File: src/rtl/lock_monitor_if.sv
// Sample/status bundle between the PLL error detectors, system control and lock_monitor.
// unlock_events exists only when LOCK_MONITOR_STATS_EN is defined.
interface lock_monitor_if #(
  parameter int NCH = 4,
  parameter int EW  = 8
);
  logic [NCH-1:0]    clear;
  logic [NCH-1:0]    err_valid;
  logic [NCH*EW-1:0] freq_err;
  logic [NCH*EW-1:0] phase_err;
  logic [NCH*2-1:0]  lock_state;
  logic [NCH-1:0]    locked;
  logic [NCH-1:0]    fault;
  logic              all_locked;
  logic              any_fault;
`ifdef LOCK_MONITOR_STATS_EN
  logic [NCH*16-1:0] unlock_events;

  modport master (
    output clear, err_valid, freq_err, phase_err,
    input  lock_state, locked, fault, all_locked, any_fault, unlock_events
  );
  modport slave (
    input  clear, err_valid, freq_err, phase_err,
    output lock_state, locked, fault, all_locked, any_fault, unlock_events
  );
`else
  modport master (
    output clear, err_valid, freq_err, phase_err,
    input  lock_state, locked, fault, all_locked, any_fault
  );
  modport slave (
    input  clear, err_valid, freq_err, phase_err,
    output lock_state, locked, fault, all_locked, any_fault
  );
`endif
endinterface

File: src/rtl/lock_monitor.sv
// NCH-channel PLL lock monitor: per-channel lock FSM with hysteresis, lock timeout, aggregate flags.
// Define LOCK_MONITOR_STATS_EN to add per-channel saturating unlock_events counters.
module lock_monitor #(
  parameter int NCH        = 4,
  parameter int EW         = 8,
  parameter int FREQ_TOL   = 4,
  parameter int PHASE_TOL  = 1,
  parameter int LOCK_CNT   = 16,
  parameter int UNLOCK_CNT = 4,
  parameter int TIMEOUT    = 1250
) (
  input  logic          refclk,
  input  logic          reset,
  lock_monitor_if.slave bus
);
  localparam int CMAX = (LOCK_CNT > UNLOCK_CNT) ? LOCK_CNT : UNLOCK_CNT;
  localparam int CW   = $clog2(CMAX + 1);
  localparam int TW   = $clog2(TIMEOUT + 1);

  localparam logic [1:0] ST_UNLOCKED = 2'd0;
  localparam logic [1:0] ST_FREQ     = 2'd1;
  localparam logic [1:0] ST_PHASE    = 2'd2;
  localparam logic [1:0] ST_FAULT    = 2'd3;

  localparam logic [CW-1:0] LOCK_LIM   = CW'(LOCK_CNT);
  localparam logic [CW-1:0] UNLOCK_LIM = CW'(UNLOCK_CNT);
  localparam logic [TW-1:0] TO_LAST    = TW'(TIMEOUT - 1);
  localparam logic [EW:0]   FREQ_LIM   = (EW+1)'(FREQ_TOL);
  localparam logic [EW:0]   PHASE_LIM  = (EW+1)'(PHASE_TOL);

  // One extra bit so the most negative sample maps to a large magnitude
  function automatic logic [EW:0] abs_ext(input logic signed [EW-1:0] x);
    logic signed [EW:0] w;
    w = {x[EW-1], x};
    return x[EW-1] ? $unsigned(-w) : $unsigned(w);
  endfunction

  function automatic logic [CW-1:0] sat_inc(input logic [CW-1:0] c);
    return (c == '1) ? c : c + 1'b1;
  endfunction

  logic [1:0]    st_q   [NCH];
  logic [1:0]    st_d   [NCH];
  logic [CW-1:0] good_q [NCH];
  logic [CW-1:0] good_d [NCH];
  logic [CW-1:0] bad_q  [NCH];
  logic [CW-1:0] bad_d  [NCH];
  logic [TW-1:0] to_q   [NCH];
  logic [TW-1:0] to_d   [NCH];
  logic [CW-1:0] good_inc [NCH];
  logic [CW-1:0] bad_inc  [NCH];
  logic [NCH-1:0] fgood, pgood;
  logic [NCH-1:0] locked_q, locked_d, fault_q, fault_d;
  logic           all_locked_q, all_locked_d, any_fault_q, any_fault_d;
`ifdef LOCK_MONITOR_STATS_EN
  logic [NCH-1:0] exit_phase;
  logic [15:0]    unl_q [NCH];
  logic [15:0]    unl_d [NCH];
`endif

  for (genvar g = 0; g < NCH; g++) begin : g_qual
    assign fgood[g]    = abs_ext(bus.freq_err[g*EW +: EW]) <= FREQ_LIM;
    assign pgood[g]    = fgood[g] && (abs_ext(bus.phase_err[g*EW +: EW]) <= PHASE_LIM);
    assign good_inc[g] = sat_inc(good_q[g]);
    assign bad_inc[g]  = sat_inc(bad_q[g]);
    assign bus.lock_state[2*g +: 2] = st_q[g];
`ifdef LOCK_MONITOR_STATS_EN
    assign bus.unlock_events[16*g +: 16] = unl_q[g];
`endif
  end

  always_comb begin
`ifdef LOCK_MONITOR_STATS_EN
    exit_phase = '0;
`endif
    for (int i = 0; i < NCH; i++) begin
      st_d[i]   = st_q[i];
      good_d[i] = good_q[i];
      bad_d[i]  = bad_q[i];
      to_d[i]   = to_q[i];
      if (bus.clear[i]) begin
        st_d[i]   = ST_UNLOCKED;
        good_d[i] = '0;
        bad_d[i]  = '0;
        to_d[i]   = '0;
      end else begin
        case (st_q[i])
          ST_UNLOCKED: begin
            to_d[i] = to_q[i] + 1'b1;
            if (bus.err_valid[i]) good_d[i] = fgood[i] ? good_inc[i] : '0;
            if (to_q[i] == TO_LAST) begin
              st_d[i] = ST_FAULT; good_d[i] = '0; bad_d[i] = '0; to_d[i] = '0;
            end else if (bus.err_valid[i] && fgood[i] && good_inc[i] >= LOCK_LIM) begin
              st_d[i] = ST_FREQ; good_d[i] = '0; bad_d[i] = '0;
            end
          end
          ST_FREQ: begin
            to_d[i] = to_q[i] + 1'b1;
            if (bus.err_valid[i]) begin
              good_d[i] = pgood[i] ? good_inc[i] : '0;
              bad_d[i]  = fgood[i] ? '0 : bad_inc[i];
            end
            // Promotion outranks a coincident timeout
            if (bus.err_valid[i] && pgood[i] && good_inc[i] >= LOCK_LIM) begin
              st_d[i] = ST_PHASE; good_d[i] = '0; bad_d[i] = '0; to_d[i] = '0;
            end else if (to_q[i] == TO_LAST) begin
              st_d[i] = ST_FAULT; good_d[i] = '0; bad_d[i] = '0; to_d[i] = '0;
            end else if (bus.err_valid[i] && !fgood[i] && bad_inc[i] >= UNLOCK_LIM) begin
              st_d[i] = ST_UNLOCKED; good_d[i] = '0; bad_d[i] = '0;
            end
          end
          ST_PHASE: begin
            to_d[i]   = '0;
            good_d[i] = '0;
            if (bus.err_valid[i]) bad_d[i] = pgood[i] ? '0 : bad_inc[i];
            if (bus.err_valid[i] && !pgood[i] && bad_inc[i] >= UNLOCK_LIM) begin
              st_d[i]  = fgood[i] ? ST_FREQ : ST_UNLOCKED;
              bad_d[i] = '0;
`ifdef LOCK_MONITOR_STATS_EN
              exit_phase[i] = 1'b1;
`endif
            end
          end
          default: begin
            good_d[i] = '0;
            bad_d[i]  = '0;
            to_d[i]   = '0;
          end
        endcase
      end
      locked_d[i] = (st_d[i] == ST_PHASE);
      fault_d[i]  = (st_d[i] == ST_FAULT);
    end
    all_locked_d = &locked_d;
    any_fault_d  = |fault_d;
  end

  always_ff @(posedge refclk) begin
    if (reset) begin
      for (int i = 0; i < NCH; i++) begin
        st_q[i]   <= ST_UNLOCKED;
        good_q[i] <= '0;
        bad_q[i]  <= '0;
        to_q[i]   <= '0;
      end
      locked_q     <= '0;
      fault_q      <= '0;
      all_locked_q <= 1'b0;
      any_fault_q  <= 1'b0;
    end else begin
      for (int i = 0; i < NCH; i++) begin
        st_q[i]   <= st_d[i];
        good_q[i] <= good_d[i];
        bad_q[i]  <= bad_d[i];
        to_q[i]   <= to_d[i];
      end
      locked_q     <= locked_d;
      fault_q      <= fault_d;
      all_locked_q <= all_locked_d;
      any_fault_q  <= any_fault_d;
    end
  end

  assign bus.locked     = locked_q;
  assign bus.fault      = fault_q;
  assign bus.all_locked = all_locked_q;
  assign bus.any_fault  = any_fault_q;

`ifdef LOCK_MONITOR_STATS_EN
  // Only sample-driven demotions count; clear and reset are not unlock events
  always_comb begin
    for (int i = 0; i < NCH; i++)
      unl_d[i] = (exit_phase[i] && unl_q[i] != 16'hFFFF) ? unl_q[i] + 16'd1 : unl_q[i];
  end

  always_ff @(posedge refclk) begin
    if (reset) begin
      for (int i = 0; i < NCH; i++) unl_q[i] <= '0;
    end else begin
      for (int i = 0; i < NCH; i++) unl_q[i] <= unl_d[i];
    end
  end
`endif
endmodule

File: src/flat_wrapper.sv
// flat-port wrapper written by rule: the top's interface ports become plain ports
module lock_monitor_flat 
#(
  parameter int NCH        = 4,
  parameter int EW         = 8,
  parameter int FREQ_TOL   = 4,
  parameter int PHASE_TOL  = 1,
  parameter int LOCK_CNT   = 16,
  parameter int UNLOCK_CNT = 4,
  parameter int TIMEOUT    = 1250
)
  (refclk, reset, bus_clear, bus_err_valid, bus_freq_err, bus_phase_err, bus_lock_state, bus_locked, bus_fault, bus_all_locked, bus_any_fault);
  lock_monitor_if #(.NCH(NCH), .EW(EW)) bus_i ();
  input  logic refclk;
  input  logic reset;
  input wire logic [$bits(bus_i.clear)-1:0] bus_clear;
  input wire logic [$bits(bus_i.err_valid)-1:0] bus_err_valid;
  input wire logic [$bits(bus_i.freq_err)-1:0] bus_freq_err;
  input wire logic [$bits(bus_i.phase_err)-1:0] bus_phase_err;
  output wire logic [$bits(bus_i.lock_state)-1:0] bus_lock_state;
  output wire logic [$bits(bus_i.locked)-1:0] bus_locked;
  output wire logic [$bits(bus_i.fault)-1:0] bus_fault;
  output wire logic [$bits(bus_i.all_locked)-1:0] bus_all_locked;
  output wire logic [$bits(bus_i.any_fault)-1:0] bus_any_fault;
  assign bus_i.clear = bus_clear;
  assign bus_i.err_valid = bus_err_valid;
  assign bus_i.freq_err = bus_freq_err;
  assign bus_i.phase_err = bus_phase_err;
  assign bus_lock_state = bus_i.lock_state;
  assign bus_locked = bus_i.locked;
  assign bus_fault = bus_i.fault;
  assign bus_all_locked = bus_i.all_locked;
  assign bus_any_fault = bus_i.any_fault;
  lock_monitor #(.NCH(NCH), .EW(EW), .FREQ_TOL(FREQ_TOL), .PHASE_TOL(PHASE_TOL), .LOCK_CNT(LOCK_CNT), .UNLOCK_CNT(UNLOCK_CNT), .TIMEOUT(TIMEOUT)) u_core (.refclk(refclk), .reset(reset), .bus(bus_i));
endmodule
File: config.mk
export PLATFORM = ihp-sg13g2
export DESIGN_NAME = lock_monitor_flat
export DESIGN_NICKNAME = d
export VERILOG_FILES = /design/src/rtl/lock_monitor_if.sv /design/src/rtl/lock_monitor.sv /design/src/flat_wrapper.sv
export SDC_FILE = /design/constraint.sdc
export NUM_CORES = 1
export LEC_CHECK = 0
export ABC_CLOCK_PERIOD_IN_PS = 1330
export BUFFER_PORTS_ARGS = -buffer_cell sg13g2_buf_2
export CAP_MARGIN = 20
export CORE_MARGIN = 22
export CORE_UTILIZATION = 30
export CTS_CLUSTER_DIAMETER = 30
export CTS_CLUSTER_SIZE = 7
export DETAILED_ROUTE_END_ITERATION = 16
export MAX_ROUTING_LAYER = Metal4
export PLACE_DENSITY = 0.54
export SLEW_MARGIN = 20
export SYNTH_ARGS = -nofsm -noshare
export SYNTH_HDL_FRONTEND = slang
export SYNTH_SLANG_ARGS = --single-unit
export TNS_END_PERCENT = 100
File: constraint.sdc
create_clock -name refclk -period 1.33 [get_ports refclk]
set_input_delay 0.266 -clock refclk [delete_from_list [all_inputs] [get_ports refclk]]
set_output_delay 0.266 -clock refclk [all_outputs]
set_load 0.02 [all_outputs]
File: ihp-sg13g2_excerpts/config.mk
# Some lines of ihp-sg13g2/config.mk
# The design's config.mk overrides what is set with ?=.
export DONT_USE_CELLS += \
sg13g2_lgcp_1 \
sg13g2_sighold \
sg13g2_slgcp_1 \
sg13g2_dfrbp_2
export IO_PLACER_V ?= Metal2
export IO_PLACER_H ?= Metal3
export MIN_ROUTING_LAYER    ?= Metal2
export MAX_ROUTING_LAYER    ?= Metal5
File: ihp-sg13g2_excerpts/tech.lef
# Some lines of ihp-sg13g2/lef/sg13g2_tech.lef
LAYER Metal1
  TYPE ROUTING ;
  DIRECTION HORIZONTAL ;
  PITCH 0.42 ;
  WIDTH 0.16 ;
END Metal1
LAYER Metal2
  TYPE ROUTING ;
  DIRECTION VERTICAL ;
  PITCH 0.48 ;
  WIDTH 0.20 ;
END Metal2
LAYER Metal3
  TYPE ROUTING ;
  DIRECTION HORIZONTAL ;
  PITCH 0.42 ;
  WIDTH 0.20 ;
END Metal3
LAYER Metal4
  TYPE ROUTING ;
  DIRECTION VERTICAL ;
  PITCH 0.48 ;
  WIDTH 0.20 ;
END Metal4
LAYER Metal5
  TYPE ROUTING ;
  DIRECTION HORIZONTAL ;
  PITCH 0.42 ;
  WIDTH 0.20 ;
END Metal5
# Some lines of ihp-sg13g2/lef/sg13g2_stdcell.lef
SITE CoreSite
  CLASS CORE ;
  SIZE 0.48 BY 3.78 ;
END CoreSite
File: ihp-sg13g2_excerpts/setRC.tcl
# Some lines of ihp-sg13g2/setRC.tcl
# Resistance in kohm and capacitance in pF, per um of wire. Final timing uses extracted values instead.
set_layer_rc -layer Metal2 -resistance 2.53519E-03 -capacitance 1.69121E-04
set_layer_rc -layer Metal3 -resistance 1.54329E-03 -capacitance 1.82832E-04
set_layer_rc -layer Metal4 -resistance 6.31424E-04 -capacitance 1.66454E-04
set_layer_rc -layer Metal5 -resistance 6.84051E-04 -capacitance 8.57431E-05
set_wire_rc -signal -resistance 2.07259E-03 -capacitance 1.73072E-04
set_wire_rc -clock -resistance 2.48603E-03 -capacitance 1.44812E-04
File: ihp-sg13g2_excerpts/cells.lib
/* An excerpt, not the whole library; the values are those that the flow read. Cells: for some kinds
   of gate, the type with the most instances after synthesis of run 1. It also covers part of the
   worst setup path after synthesis of run 1. Delay tables are given for some arcs of that path. Of
   an arc's conditions, only those that set its delay on the path are kept. Other cells, attributes
   and tables are omitted. */
/* ihp-sg13g2/lib/sg13g2_stdcell_typ_1p20V_25C.lib */
library (sg13g2_stdcell_typ_1p20V_25C) {
  delay_model : table_lookup;
  capacitive_load_unit (1,pf);
  leakage_power_unit : "1pW";
  time_unit : "1ns";
  voltage_unit : "1V";
  nom_temperature : 25;
  nom_voltage : 1.2;
  operating_conditions (sg13g2_stdcell_typ_1p20V_25C) {
    process : 1;
    temperature : 25;
    voltage : 1.2;
  }
  lu_table_template (TIMING_DELAY_7x7ds1) {
    variable_1 : input_net_transition;
    variable_2 : total_output_net_capacitance;
  }
  cell (sg13g2_a21oi_1) {
    area : 9.072;
    cell_leakage_power : 114.477;
    pin (Y) {
      direction : "output";
      function : "!((A1*A2)+B1)";
    }
    pin (A1) {
      direction : "input";
      capacitance : 0.00301392;
    }
    pin (A2) {
      direction : "input";
      capacitance : 0.00304949;
    }
    pin (B1) {
      direction : "input";
      capacitance : 0.00287829;
    }
  }
  cell (sg13g2_a221oi_1) {
    area : 14.5152;
    pin (Y) {
      direction : "output";
      function : "!((A1*A2)+(B1*B2)+C1)";
      timing () {
        related_pin : "A1";
        timing_sense : negative_unate;
        timing_type : combinational;
        when : "(A2 * B1 * !B2 * !C1)";
        cell_rise (TIMING_DELAY_7x7ds1) {
          index_1 ("0.0186, 0.0966, 0.174, 0.3294, 0.6408, 1.263, 2.5074");
          index_2 ("0.001, 0.0234, 0.039, 0.0648, 0.108, 0.18, 0.3");
          values ( \
            "0.10679, 0.30735, 0.444921, 0.671691, 1.05128, 1.68375, 2.7378", \
            "0.135137, 0.3378, 0.475713, 0.703604, 1.08316, 1.71695, 2.77014", \
            "0.154811, 0.360753, 0.498959, 0.72667, 1.1073, 1.73988, 2.79421", \
            "0.183059, 0.401952, 0.541986, 0.770378, 1.15091, 1.784, 2.83895", \
            "0.219355, 0.471195, 0.61993, 0.854234, 1.2376, 1.87153, 2.92674", \
            "0.256057, 0.574737, 0.74316, 0.998888, 1.39894, 2.04265, 3.09675", \
            "0.29415, 0.717137, 0.92849, 1.22462, 1.67253, 2.3567, 3.43885" \
          );
        }
      }
    }
    pin (A1) {
      direction : "input";
      capacitance : 0.00296655;
    }
    pin (A2) {
      direction : "input";
      capacitance : 0.00300247;
    }
    pin (B1) {
      direction : "input";
      capacitance : 0.00292453;
    }
    pin (B2) {
      direction : "input";
      capacitance : 0.00302059;
    }
    pin (C1) {
      direction : "input";
      capacitance : 0.0028559;
    }
  }
  cell (sg13g2_buf_2) {
    area : 9.072;
    pin (X) {
      direction : "output";
      function : "A";
      timing () {
        related_pin : "A";
        timing_sense : positive_unate;
        timing_type : combinational;
        cell_fall (TIMING_DELAY_7x7ds1) {
          index_1 ("0.0186, 0.0966, 0.174, 0.3294, 0.6408, 1.263, 2.5074");
          index_2 ("0.001, 0.0468, 0.078, 0.1296, 0.216, 0.36, 0.6");
          values ( \
            "0.0610477, 0.122568, 0.157706, 0.215185, 0.311077, 0.470558, 0.736255", \
            "0.0973287, 0.160149, 0.195372, 0.252816, 0.348678, 0.508213, 0.773823", \
            "0.121182, 0.185907, 0.221283, 0.278717, 0.374545, 0.533945, 0.799671", \
            "0.154834, 0.224317, 0.259635, 0.317004, 0.4127, 0.572011, 0.837483", \
            "0.200369, 0.278554, 0.314848, 0.371552, 0.466412, 0.625818, 0.890958", \
            "0.25536, 0.348347, 0.386094, 0.442896, 0.537948, 0.696205, 0.961124", \
            "0.323575, 0.436744, 0.478766, 0.539276, 0.635419, 0.794093, 1.05872" \
          );
        }
      }
    }
    pin (A) {
      direction : "input";
      capacitance : 0.00261926;
    }
  }
  cell (sg13g2_dfrbpq_1) {
    area : 48.9888;
    cell_leakage_power : 510.516;
    pin (Q) {
      direction : "output";
      function : "IQ";
    }
    pin (CLK) {
      direction : "input";
      capacitance : 0.00276968;
    }
    pin (D) {
      direction : "input";
      capacitance : 0.00141962;
    }
    pin (RESET_B) {
      direction : "input";
      capacitance : 0.00508666;
    }
    ff (IQ,IQN) {
      clear : "RESET_B'";
      clocked_on : "CLK";
      next_state : "D";
    }
  }
  cell (sg13g2_mux2_1) {
    area : 18.144;
    pin (X) {
      direction : "output";
      function : "(!S*A0)+(S*A1)";
      timing () {
        related_pin : "S";
        timing_sense : negative_unate;
        timing_type : combinational;
        when : "(A0 * !A1)";
        cell_fall (TIMING_DELAY_7x7ds1) {
          index_1 ("0.0186, 0.0966, 0.174, 0.3294, 0.6408, 1.263, 2.5074");
          index_2 ("0.001, 0.0234, 0.039, 0.0648, 0.108, 0.18, 0.3");
          values ( \
            "0.138607, 0.204684, 0.240811, 0.299048, 0.395457, 0.555442, 0.821987", \
            "0.171992, 0.237997, 0.274246, 0.332492, 0.428918, 0.58914, 0.855724", \
            "0.193266, 0.259153, 0.295551, 0.353757, 0.450214, 0.610351, 0.876965", \
            "0.223782, 0.289763, 0.326061, 0.384371, 0.480781, 0.640974, 0.90745", \
            "0.268417, 0.334422, 0.370815, 0.429111, 0.525507, 0.685743, 0.952196", \
            "0.330238, 0.396961, 0.433315, 0.491585, 0.588106, 0.748273, 1.01484", \
            "0.412935, 0.481315, 0.517845, 0.576458, 0.672935, 0.833431, 1.0999" \
          );
        }
      }
    }
    pin (A0) {
      direction : "input";
      capacitance : 0.00278055;
    }
    pin (A1) {
      direction : "input";
      capacitance : 0.00288461;
    }
    pin (S) {
      direction : "input";
      capacitance : 0.00505031;
    }
  }
  cell (sg13g2_nand2_1) {
    area : 7.2576;
    cell_leakage_power : 81.2456;
    pin (Y) {
      direction : "output";
      function : "!(A*B)";
    }
    pin (A) {
      direction : "input";
      capacitance : 0.00288593;
    }
    pin (B) {
      direction : "input";
      capacitance : 0.00297812;
    }
  }
  cell (sg13g2_nor2_1) {
    area : 7.2576;
    cell_leakage_power : 82.9235;
    pin (Y) {
      direction : "output";
      function : "!(A+B)";
    }
    pin (A) {
      direction : "input";
      capacitance : 0.00304068;
    }
    pin (B) {
      direction : "input";
      capacitance : 0.00291906;
    }
  }
  cell (sg13g2_o21ai_1) {
    area : 9.072;
    cell_leakage_power : 126.64;
    pin (Y) {
      direction : "output";
      function : "!((A1+A2)*B1)";
    }
    pin (A1) {
      direction : "input";
      capacitance : 0.00337155;
    }
    pin (A2) {
      direction : "input";
      capacitance : 0.0033406;
    }
    pin (B1) {
      direction : "input";
      capacitance : 0.00320963;
    }
  }
}
# Cells and area after synthesis of run 1, for the excerpt's cell types
# lib_cell count area_um2
set synth_cell_usage {}
lappend synth_cell_usage {dfrbpq_1 102 4996.9}
lappend synth_cell_usage {nor2_1 76 551.6}
lappend synth_cell_usage {a21oi_1 64 580.6}
lappend synth_cell_usage {nand2_1 56 406.4}
lappend synth_cell_usage {o21ai_1 29 263.1}
lappend synth_cell_usage {a221oi_1 12 174.2}
lappend synth_cell_usage {mux2_1 5 90.7}
lappend synth_cell_usage {buf_2 5 45.4}
lappend synth_cell_usage {{types not in the excerpt (26)} 314 3387.1}
lappend synth_cell_usage {total 663 10495.9}

# Slew, load and delay along the worst setup path after synthesis of run 1
# Ideal clock, no wire load.
dict set report synth_launch {
  kind {input -> register}
  input_arrival_ns 0.2660
}
# lib_cell pins edges in_slew_ns fanout output_load_pF arc_delay_ns
set synth_arcs {}
lappend synth_arcs {nor4_1 {A to Y} {fall to rise} 0.0000 1 0.0031 0.1350}
lappend synth_arcs {nand3b_1 {C to Y} {rise to fall} 0.1147 1 0.0026 0.0992}
lappend synth_arcs {buf_2 {A to X} {fall to fall} 0.0556 5 0.0147 0.0968}
lappend synth_arcs {nand2_1 {B to Y} {fall to rise} 0.0366 5 0.0168 0.0804}
lappend synth_arcs {mux2_1 {S to X} {rise to fall} 0.0833 1 0.0030 0.1722}
lappend synth_arcs {a221oi_1 {A1 to Y} {fall to rise} 0.0363 5 0.0142 0.2322}
lappend synth_arcs {nor2_1 {B to Y} {rise to fall} 0.2451 1 0.0024 0.0686}
lappend synth_arcs {and4_1 {D to X} {fall to fall} 0.0565 1 0.0014 0.0961}
dict set report synth_capture {
  t_arrival_ns 1.2465
  required_ns 1.2121
  path_slack_ns -0.0344
}

==> qor.csv, run 1 <==
metric;value;unit
die width;231;um
cell count after synthesis;663;
vias in the first global route;5548;
Final Hold Vio Count;0;
outcome;finished with violations;
critical path peak fanout;3;
final setup fails;3;
initial antenna violation count;0;
largest net degree at the start of global routing;17;
number of max-cap violations;0;
top cell type's share of synthesized area;0.476;
final HPWL from detailed placement;16500;um
final cycle utilization of the critical path;1.00;
Cell Area, Synth;10500;sq um
Peak Freq;749;MHz
Worst Path Buf+Inv;1;
Seq cells post-synth;102;
Max IR drop VDD;10.6;mV
reg2reg setup slack;-0.005;ns
Vias;5344;
IO Pins;92;
CP Class;register to register;
cells along the critical path;nand2b_1 > nor4_2 > a21o_1 > buf_2 > a21oi_2 > a21o_1 > o21ai_1 > a21oi_1;
Cell Pwr Density;517;nW/um^2
slowest stage delay, CP;0.22;ns
H-tree depth;4;
DP Cell Count;958;
CTS Buffer Depth;2;
Main synth FF type;dfrbpq_1;
worst slew pin tran;0.263;ns
crit path launch type;register;
clk sinks;102;
clock skew;0.00515;ns
wirelength, routed;20600;um
Routed wire per std cell;20.6;um
# nets final;1069;
HP Class;input port to register;
remaining antenna violation count;0;
GRT overflow;0;
CTS tree;built;
final slew viol count;0;
top cells by count, synth;dfrbpq_1, nor2_1, a21oi_1, nand2_1, nand3_1;
Die ar.;53400;sq um
drt first-iter violations;212;
DR DRC count;0;
CTS Buf Count;17;
top-count cell post-synth;dfrbpq_1;
Final WS setup;-0.00506;ns
layout cell share with drive strength beyond 1;0.179;
worst skew pair latency;0.30;ns
minimum clock period;1.34;ns
worst path required time;1.51;ns
Storage cell area;5000;sq um
Die Y;231;um
Via density;5.33;
CP Capture Type;register;
Multi-input gate area;5220;sq um
largest cells by area after synthesis;dfrbpq_1, a21oi_1, nor2_1;
Finished Layout Cells;1003;
max-fanout violation count;1;
clock-pin slew on the worst setup and hold paths;0.03;ns
Fill cells;2248;
Initial DRT Pass Iterations;4;
Mean Syn Cell Area;15.8;sq um
Initial Util;0.303;
setup repair after global routing missed its margin;true;
slew margin rel.;0.895;
Synthesis Warnings;1;
GRT Total Usage;0.0712;
n_diodes;0;
dpl cell area;12800;sq um
Area Overhead vs Synth;32.5;%
Final GP Congestion;0.672;
unique cell type count in the Yosys netlist;34;
hold buffers post-CTS;0;
FP Rows;49;
Pleak;1340;nW
crit-path leading delay family;compound AO/OA/AOI/OAI gates;
Design Area, Final;13900;sq um
register area share after synthesis;0.476;
CP max stage cell;nor4_2;
core area;34600;sq um
Root Buffer;buf_8;
num tapcells;0;
Hold WS;0.202;ns
most frequent cell on the critical path;a21o_1;
crit path DAT;1.51;ns
Port Buffer Count;91;
dominant cell type by area after synthesis;dfrbpq_1;
first-pass GRT wire length;32500;um
violated checks;max-fanout violations, negative setup slack;
[cell families (layout without fill, tap and decap cells)]
group                     after synthesis  after routing  share of synthesized area
AOI/OAI and AO/OA                     129            129                      0.125
xor gates and xnor gates               38             38                     0.0526
buffers and inverters                  53            292                     0.0387
DFF                                   102            102                      0.476
muxes                                   5              5                    0.00864
other                                   1            102                   0.000691
and+or+nand+nor                       335            335                      0.299
[sequential cells by signal, indices dropped and copies added, names as in the netlist]
| signal | flops |
|---|---|
| u_core.bus.any_fault | 1 |
| u_core.to_q | 44 |
| u_core.bus.fault | 4 |
| u_core.bus.locked | 4 |
| u_core.good_q | 20 |
| u_core.bus.all_locked | 1 |
| u_core.bad_q | 20 |
| u_core.st_q | 8 |
[path summary, 6_finish.rpt]
kind | startpoint | endpoint | depth (start not counted)
min | bus_clear[2] | u_core.bus.all_locked | 3
min reg2reg | u_core.bad_q[0][19] | u_core.bad_q[0][19] | 2
max reg2reg | u_core.to_q[2][1] | u_core.bad_q[0][14] | 8
max | u_core.to_q[2][1] | u_core.bad_q[0][14] | 8
[report_power, final]
part | internal [mW] | switching [mW]
Clock | 1.82 | 0.947
Combinational | 0.102 | 0.143
Sequential | 4.16 | 0.00383
Total | 6.09 | 1.09
[tightest hold or removal path, cell delays in order]
cell and delay [ns]:
buf_2 0.08, nor3_1 0.05, and4_1 0.08
[per-layer routing]
| metal | part of all wire | global-route usage | wire length (um) |
|---|---|---|---|
| Metal2 | 0.54 | 0.125 | 11200 |
| Metal3 | 0.44 | 0.0849 | 9110 |
| Metal4 | 0.014 | 0.000163 | 286 |
| Metal5 | 0 | - | 0 |
[layout make-up]
class / count / area share
Sequential cell: 102 / 0.360
Multi-Input combinational cell: 507 / 0.375
Tie cell: 102 / 0.0532
Clock buffer: 17 / 0.0539
Timing Repair Buffer: 235 / 0.142
Inverter: 30 / 0.0120
Clock inverter: 10 / 0.00391
[cells in the final DEF, fill, tap and decap left out, drive strengths merged, types with 22 or more instances in the layout]
master and n:
tiehi 102, nand3 40, nand2 57, o21ai 29, inv 40, nor3 24, and4 24, dfrbpq 102
xor2 22, nor2 76, buf 252, nand2b 23, a21oi 68
[stage by stage]
stage / worst slack [ns] / utilization / setup TNS (ns) / total power [mW]
after floorplan: -0.00724 / - / -0.00724 / 4.32
after global placement: -0.191 / 0.371 / -5.13 / 4.45
after detailed placement: -0.192 / 0.371 / -5.41 / 4.45
after CTS: -0.0108 / 0.395 / -0.0108 / 7.25
after global routing: -0.109 / 0.402 / -1.04 / 7.39
final: -0.00506 / 0.402 / -0.00969 / 7.19
[timing repair]
action | in CTS | in global routing
pin swaps | 7 | 32
endpoints found under the setup margin | 4 | 44
resized for setup | 2 | 34
setup buffers | 2 | 18
No activity file was read; power rests on OpenSTA's default activity.
==> run 2, diff against run 1 <==
CORE_MARGIN = 20   (was 22)
CORE_UTILIZATION = 45   (was 30)
PLACE_DENSITY = 0.74   (was 0.54)
==> qor.csv, run 2 (synthesized netlist as in run 1, its figures left out) <==
metric;value;unit;change
slew margin rel.;0.900;;was 0.895
GRT Total Usage;0.101;;was 0.0712
first-pass GRT wire length;31700;um;was 32500 um
number of max-cap violations;0;;unchanged
H-tree depth;4;;unchanged
CTS Buffer Depth;2;;unchanged
clk sinks;102;;unchanged
Port Buffer Count;91;;unchanged
IO Pins;92;;unchanged
most frequent cell on the critical path;nor4_2;;was a21o_1
Finished Layout Cells;1013;;was 1003
worst skew pair latency;0.31;ns;was 0.30 ns
commonest non-fill, non-tap cell in the layout;buf_1;;unchanged
layout cell share with drive strength beyond 1;0.196;;was 0.179
GRT overflow;0;;unchanged
largest registers;u_core.to_q x44, u_core.bad_q x20, u_core.good_q x20;;unchanged
Final WS setup;-0.0389;ns;was -0.00506 ns
# nets final;1079;;was 1069
remaining antenna violation count;0;;unchanged
Multi-input gate area;5290;sq um;was 5220 sq um
wirelength, routed;20500;um;was 20600 um
crit path DAT;1.56;ns;was 1.51 ns
Cell Pwr Density;510;nW/um^2;was 517 nW/um^2
CP Capture Type;register;;unchanged
Area Overhead vs Synth;33.6;%;was 32.5%
clock-pin slew on the worst setup and hold paths;0.03;ns;about the same
final total negative setup slack;-0.0771;ns;was -0.00969 ns
DR DRC count;0;;unchanged
Final Hold Vio Count;0;;unchanged
Final GP Congestion;0.679;;was 0.672
n_diodes;0;;unchanged
CP max stage cell;nor4_2;;unchanged
vias in the first global route;5413;;was 5548
Max IR drop VDD;5.89;mV;was 10.6 mV
outcome;finished with violations;;unchanged
worst path required time;1.52;ns;was 1.51 ns
Hold WS;0.187;ns;was 0.202 ns
initial antenna violation count;0;;unchanged
final slew viol count;0;;unchanged
final cycle utilization of the critical path;1.03;;was 1.00
Routed wire per std cell;20.2;um;was 20.6 um
CP Class;register to register;;unchanged
Initial DRT Pass Iterations;5;;was 4
Initial Util;0.468;;was 0.303
crit path launch type;register;;unchanged
setup repair after global routing missed its margin;true;;unchanged
CTS tree;built;;unchanged
most frequent cells in the layout;buf_1, buf_2, tiehi, dfrbpq_1, nor2_1;;unchanged
Die Y;193;um;was 231 um
largest net degree at the start of global routing;17;;unchanged
Design Area, Final;14000;sq um;was 13900 sq um
critical path peak fanout;5;;was 3
DP Cell Count;949;;was 958
final setup fails;4;;was 3
max-fanout violation count;1;;unchanged
Die ar.;37100;sq um;was 53400 sq um
max reg flops;44;;unchanged
final HPWL from detailed placement;15800;um;was 16500 um
slowest stage delay, CP;0.23;ns;was 0.22 ns
FP Rows;39;;was 49
Pleak;593;nW;was 1340 nW
worst slew pin tran;0.250;ns;was 0.263 ns
violated checks;max-fanout violations, negative setup slack;;unchanged
clock skew;0.0180;ns;was 0.00515 ns
drt first-iter violations;277;;was 212
Worst Setup Slack post-DPL;-0.195;ns;was -0.192 ns
Via density;5.37;;was 5.33
minimum clock period;1.37;ns;was 1.34 ns
die width;193;um;was 231 um
core area;22400;sq um;was 34600 sq um
Vias;5440;;was 5344
Biggest register;u_core.to_q;;unchanged
Peak Freq;731;MHz;was 749 MHz
dpl cell area;12700;sq um;was 12800 sq um
Storage cell area;5010;sq um;was 5000 sq um
HP Class;input port to register;;unchanged
Root Buffer;buf_8;;unchanged
Fill cells;1201;;was 2248
num tapcells;0;;unchanged
CTS Buf Count;17;;unchanged
cells along the critical path;or2_1 > nor4_2 > and2_2 > buf_2 > nor4_2 > a21oi_2 > buf_1 > and4_1 > nor3_2;;was nand2b_1 > nor4_2 > a21o_1 > buf_2 > a21oi_2 > a21o_1 > o21ai_1 > a21oi_1
[run 2: cell types whose count changed in the layout (fill, tap and decap cells not counted), sizes merged]
cell,change
buf,+10
[run 2: area by class of cell]
class | count | share of cell area
multi-input cells | 507 | 0.377
flip-flops and latches | 102 | 0.357
repair buffers | 245 | 0.143
clock buffers | 17 | 0.0534
tie cells | 102 | 0.0528
inverters | 30 | 0.0119
clock inverters | 10 | 0.00388
[run 2: where the power goes]
group | switching (mW) | total, mW | internal [mW]
sequential | 0.00332 | 4.17 | 4.17
clock | 0.908 | 2.73 | 1.82
combinational | 0.145 | 0.251 | 0.106
total | 1.06 | 7.15 | 6.10
[run 2: through the flow]
step                utilization  total power [mW]
floorplan                     -              4.32
global placement          0.566              4.44
detailed placement        0.566              4.44
CTS                       0.603              7.20
global route              0.625              7.36
finish                    0.625              7.15
[run 2: timing repair]
item	4_1_cts	5_1_grt
cloned	0	0
hold buffers	0	0
setup buffers	1	38
endpoints found under the setup margin	4	58
pin swaps	4	66
gates resized for setup	0	60
[run 2: worst paths after layout]
kind / start / to / slack, ns / cells after the start
max: u_core.to_q[0][8] / u_core.bad_q[0][1] / -0.04 / 9
min reg2reg: u_core.good_q[0][1] / u_core.good_q[0][1] / 0.30 / 2
max reg2reg: u_core.to_q[0][8] / u_core.bad_q[0][1] / -0.04 / 9
min: bus_clear[1] / u_core.bus.all_locked / 0.19 / 3
[run 2: worst max-delay path, delay by kind of cell (launching register included)]
family	cells	cell delay [ns]
simple gates	6	0.78
buf+inv	2	0.20
flops	1	0.17
compound gates	1	0.11
[run 2: routing by layer]
metal	wire length [um]	vias up	global-route usage
Metal1	-	3022	-
Metal2	11600	2324	0.186
Metal3	8370	94	0.114
Metal4	438	0	0
Metal5	0	-	-
==> run 3, diff against run 2 <==
--- a/constraint.sdc
+++ b/constraint.sdc
@@ -3,2 +3,2 @@
 set_output_delay 0.266 -clock refclk [all_outputs]
-set_load 0.02 [all_outputs]
+set_load 0.1 [all_outputs]
==> qor.csv, run 3 (synthesized netlist as in run 1, its figures left out) <==
metric;value;unit;change
HP Class;input port to register;;unchanged
initial antenna violation count;0;;unchanged
setup repair after global routing missed its margin;true;;unchanged
Final Hold Vio Count;0;;unchanged
IO Pins;92;;unchanged
# nets final;1046;;was 1079
Sw Pwr;1.04;mW;was 1.06 mW
core area;22400;sq um;unchanged
FP Rows;39;;unchanged
crit path launch type;register;;unchanged
first-pass GRT wire length;31200;um;was 31700 um
final HPWL from detailed placement;15500;um;was 15800 um
Initial DRT Pass Iterations;4;;was 5
most frequent cells in the layout;buf_1, buf_2, tiehi, dfrbpq_1, nor2_1;;unchanged
Port Buffer Count;91;;unchanged
die width;193;um;unchanged
critical path peak fanout;5;;unchanged
hold buffers post-CTS;0;;unchanged
Initial Util;0.468;;unchanged
Root Buffer;buf_8;;unchanged
power share of the sequential group;0.585;;was 0.583
Biggest register;u_core.to_q;;unchanged
outcome;finished with violations;;unchanged
worst slew pin tran;0.228;ns;was 0.250 ns
Die Y;193;um;unchanged
cells along the critical path;nand2b_1 > nor4_2 > buf_2 > a221oi_1 > mux2_1 > a22oi_1 > a22oi_1 > o21ai_1;;was or2_1 > nor4_2 > and2_2 > buf_2 > nor4_2 > a21oi_2 > buf_1 > and4_1 > nor3_2
GRT Total Usage;0.0989;;was 0.101
Area Overhead vs Synth;30.6;%;was 33.6%
largest registers;u_core.to_q x44, u_core.bad_q x20, u_core.good_q x20;;unchanged
Routed wire per std cell;20.2;um;about the same
clock-pin slew on the worst setup and hold paths;0.03;ns;about the same
worst skew pair latency;0.30;ns;was 0.31 ns
Die ar.;37100;sq um;unchanged
Vias;5293;;was 5440
slew margin rel.;0.909;;was 0.900
layout cell share with drive strength beyond 1;0.176;;was 0.196
DP Cell Count;928;;was 949
vias in the first global route;5334;;was 5413
number of max-cap violations;0;;unchanged
CP Capture Type;register;;unchanged
final total negative setup slack;-0.0248;ns;was -0.0771 ns
drt first-iter violations;175;;was 277
Worst Path Buf+Inv;1;;was 2
Peak Freq;740;MHz;was 731 MHz
final slew viol count;0;;unchanged
Final WS setup;-0.0205;ns;was -0.0389 ns
DR DRC count;0;;unchanged
clock network power share;0.381;;was 0.382
max-fanout violation count;1;;unchanged
Pleak;606;nW;was 593 nW
wirelength, routed;19800;um;was 20500 um
final cycle utilization of the critical path;1.02;;was 1.03
GRT overflow;0;;unchanged
Cell Pwr Density;520;nW/um^2;was 510 nW/um^2
Max IR drop VDD;17.6;mV;was 5.89 mV
CTS Buffer Depth;2;;unchanged
most frequent cell on the critical path;a22oi_1;;was nor4_2
Logic pwr share;0.034;;was 0.035
num tapcells;0;;unchanged
Final GP Congestion;0.689;;was 0.679
largest net degree at the start of global routing;17;;unchanged
CTS tree;built;;unchanged
cell-internal power;6.09;mW;was 6.10 mW
n_diodes;0;;unchanged
violated checks;max-fanout violations, negative setup slack;;unchanged
CTS Buf Count;17;;unchanged
crit-path leading delay family;compound AO/OA/AOI/OAI gates;;was simple AND/OR/NAND/NOR gates
Finished Layout Cells;980;;was 1013
slowest stage delay, CP;0.18;ns;was 0.23 ns
clock skew;0.00585;ns;was 0.0180 ns
crit path DAT;1.52;ns;was 1.56 ns
minimum clock period;1.35;ns;was 1.37 ns
H-tree depth;4;;unchanged
clk sinks;102;;unchanged
Via density;5.40;;was 5.37
remaining antenna violation count;0;;unchanged
worst path required time;1.49;ns;was 1.52 ns
commonest non-fill, non-tap cell in the layout;buf_1;;unchanged
switch share;0.146;;was 0.148
final setup fails;2;;was 4
max reg flops;44;;unchanged
Fill cells;1225;;was 1201
CP Class;register to register;;unchanged
CP max stage cell;dfrbpq_1;;was nor4_2
-- run 3: cell types whose count changed in the layout (fill, tap and decap cells not counted), sizes merged --
cell and change:
buf -33
-- run 3: tightest hold or removal path, delay by kind of cell --
family | cells | cell delay (ns)
and+or+nand+nor | 2 | 0.13
buffers and inverters | 1 | 0.07
-- run 3: routing by layer --
layer	track usage	wire, um	up-vias
Metal5	-	0	-
Metal4	0	404	0
Metal3	0.113	8480	70
Metal2	0.179	11000	2279
Metal1	-	-	2944
-- run 3: stage by stage --
stage / util / hold slack (ns) / area (sq um) / setup WS (ns) / power (mW)
detailed placement: 0.559 / 0.291 / 12500 / -0.181 / 4.44
floorplan: - / 0.268 / 11200 / -0.00729 / 4.32
CTS: 0.598 / 0.189 / 13400 / -0.0302 / 7.18
global placement: 0.559 / 0.285 / 12500 / -0.151 / 4.43
global route: 0.611 / 0.193 / 13700 / -0.128 / 7.34
finish: 0.611 / 0.212 / 13700 / -0.0205 / 7.13
-- run 3: cell type report --
type,count,area (sq um),area share
Multi-Input combinational cell,507,5210,0.380
Sequential cell,102,5010,0.365
Timing Repair Buffer,212,1780,0.130
Clock buffer,17,749,0.0546
Tie cell,102,740,0.0540
Inverter,30,167,0.0122
Clock inverter,10,54.4,0.00397
-- run 3: power by group through the flow --
| stage | Sequential, mW | Clock (mW) | Combinational [mW] |
|---|---|---|---|
| after floorplan | 4.21 | 0 | 0.114 |
| after global placement | 4.21 | 0 | 0.226 |
| after detailed placement | 4.21 | 0 | 0.230 |
| after CTS | 4.17 | 2.78 | 0.232 |
| after global routing | 4.17 | 2.90 | 0.271 |
| final | 4.17 | 2.72 | 0.242 |
-- run 3: final timing paths --
kind | cells past startpoint | from | slack [ns] | end
max reg2reg | 8 | u_core.to_q[3][4] | -0.02 | u_core.bus.any_fault
max | 8 | u_core.to_q[3][4] | -0.02 | u_core.bus.any_fault
min reg2reg | 2 | u_core.good_q[0][1] | 0.29 | u_core.good_q[0][1]
min | 3 | bus_clear[2] | 0.21 | u_core.bus.all_locked
-- run 3: repair_timing --
action,4_1_cts,5_1_grt
pin swaps,11,34
gates resized for setup,2,32
setup buffers,5,21
setup endpoints to repair,2,55
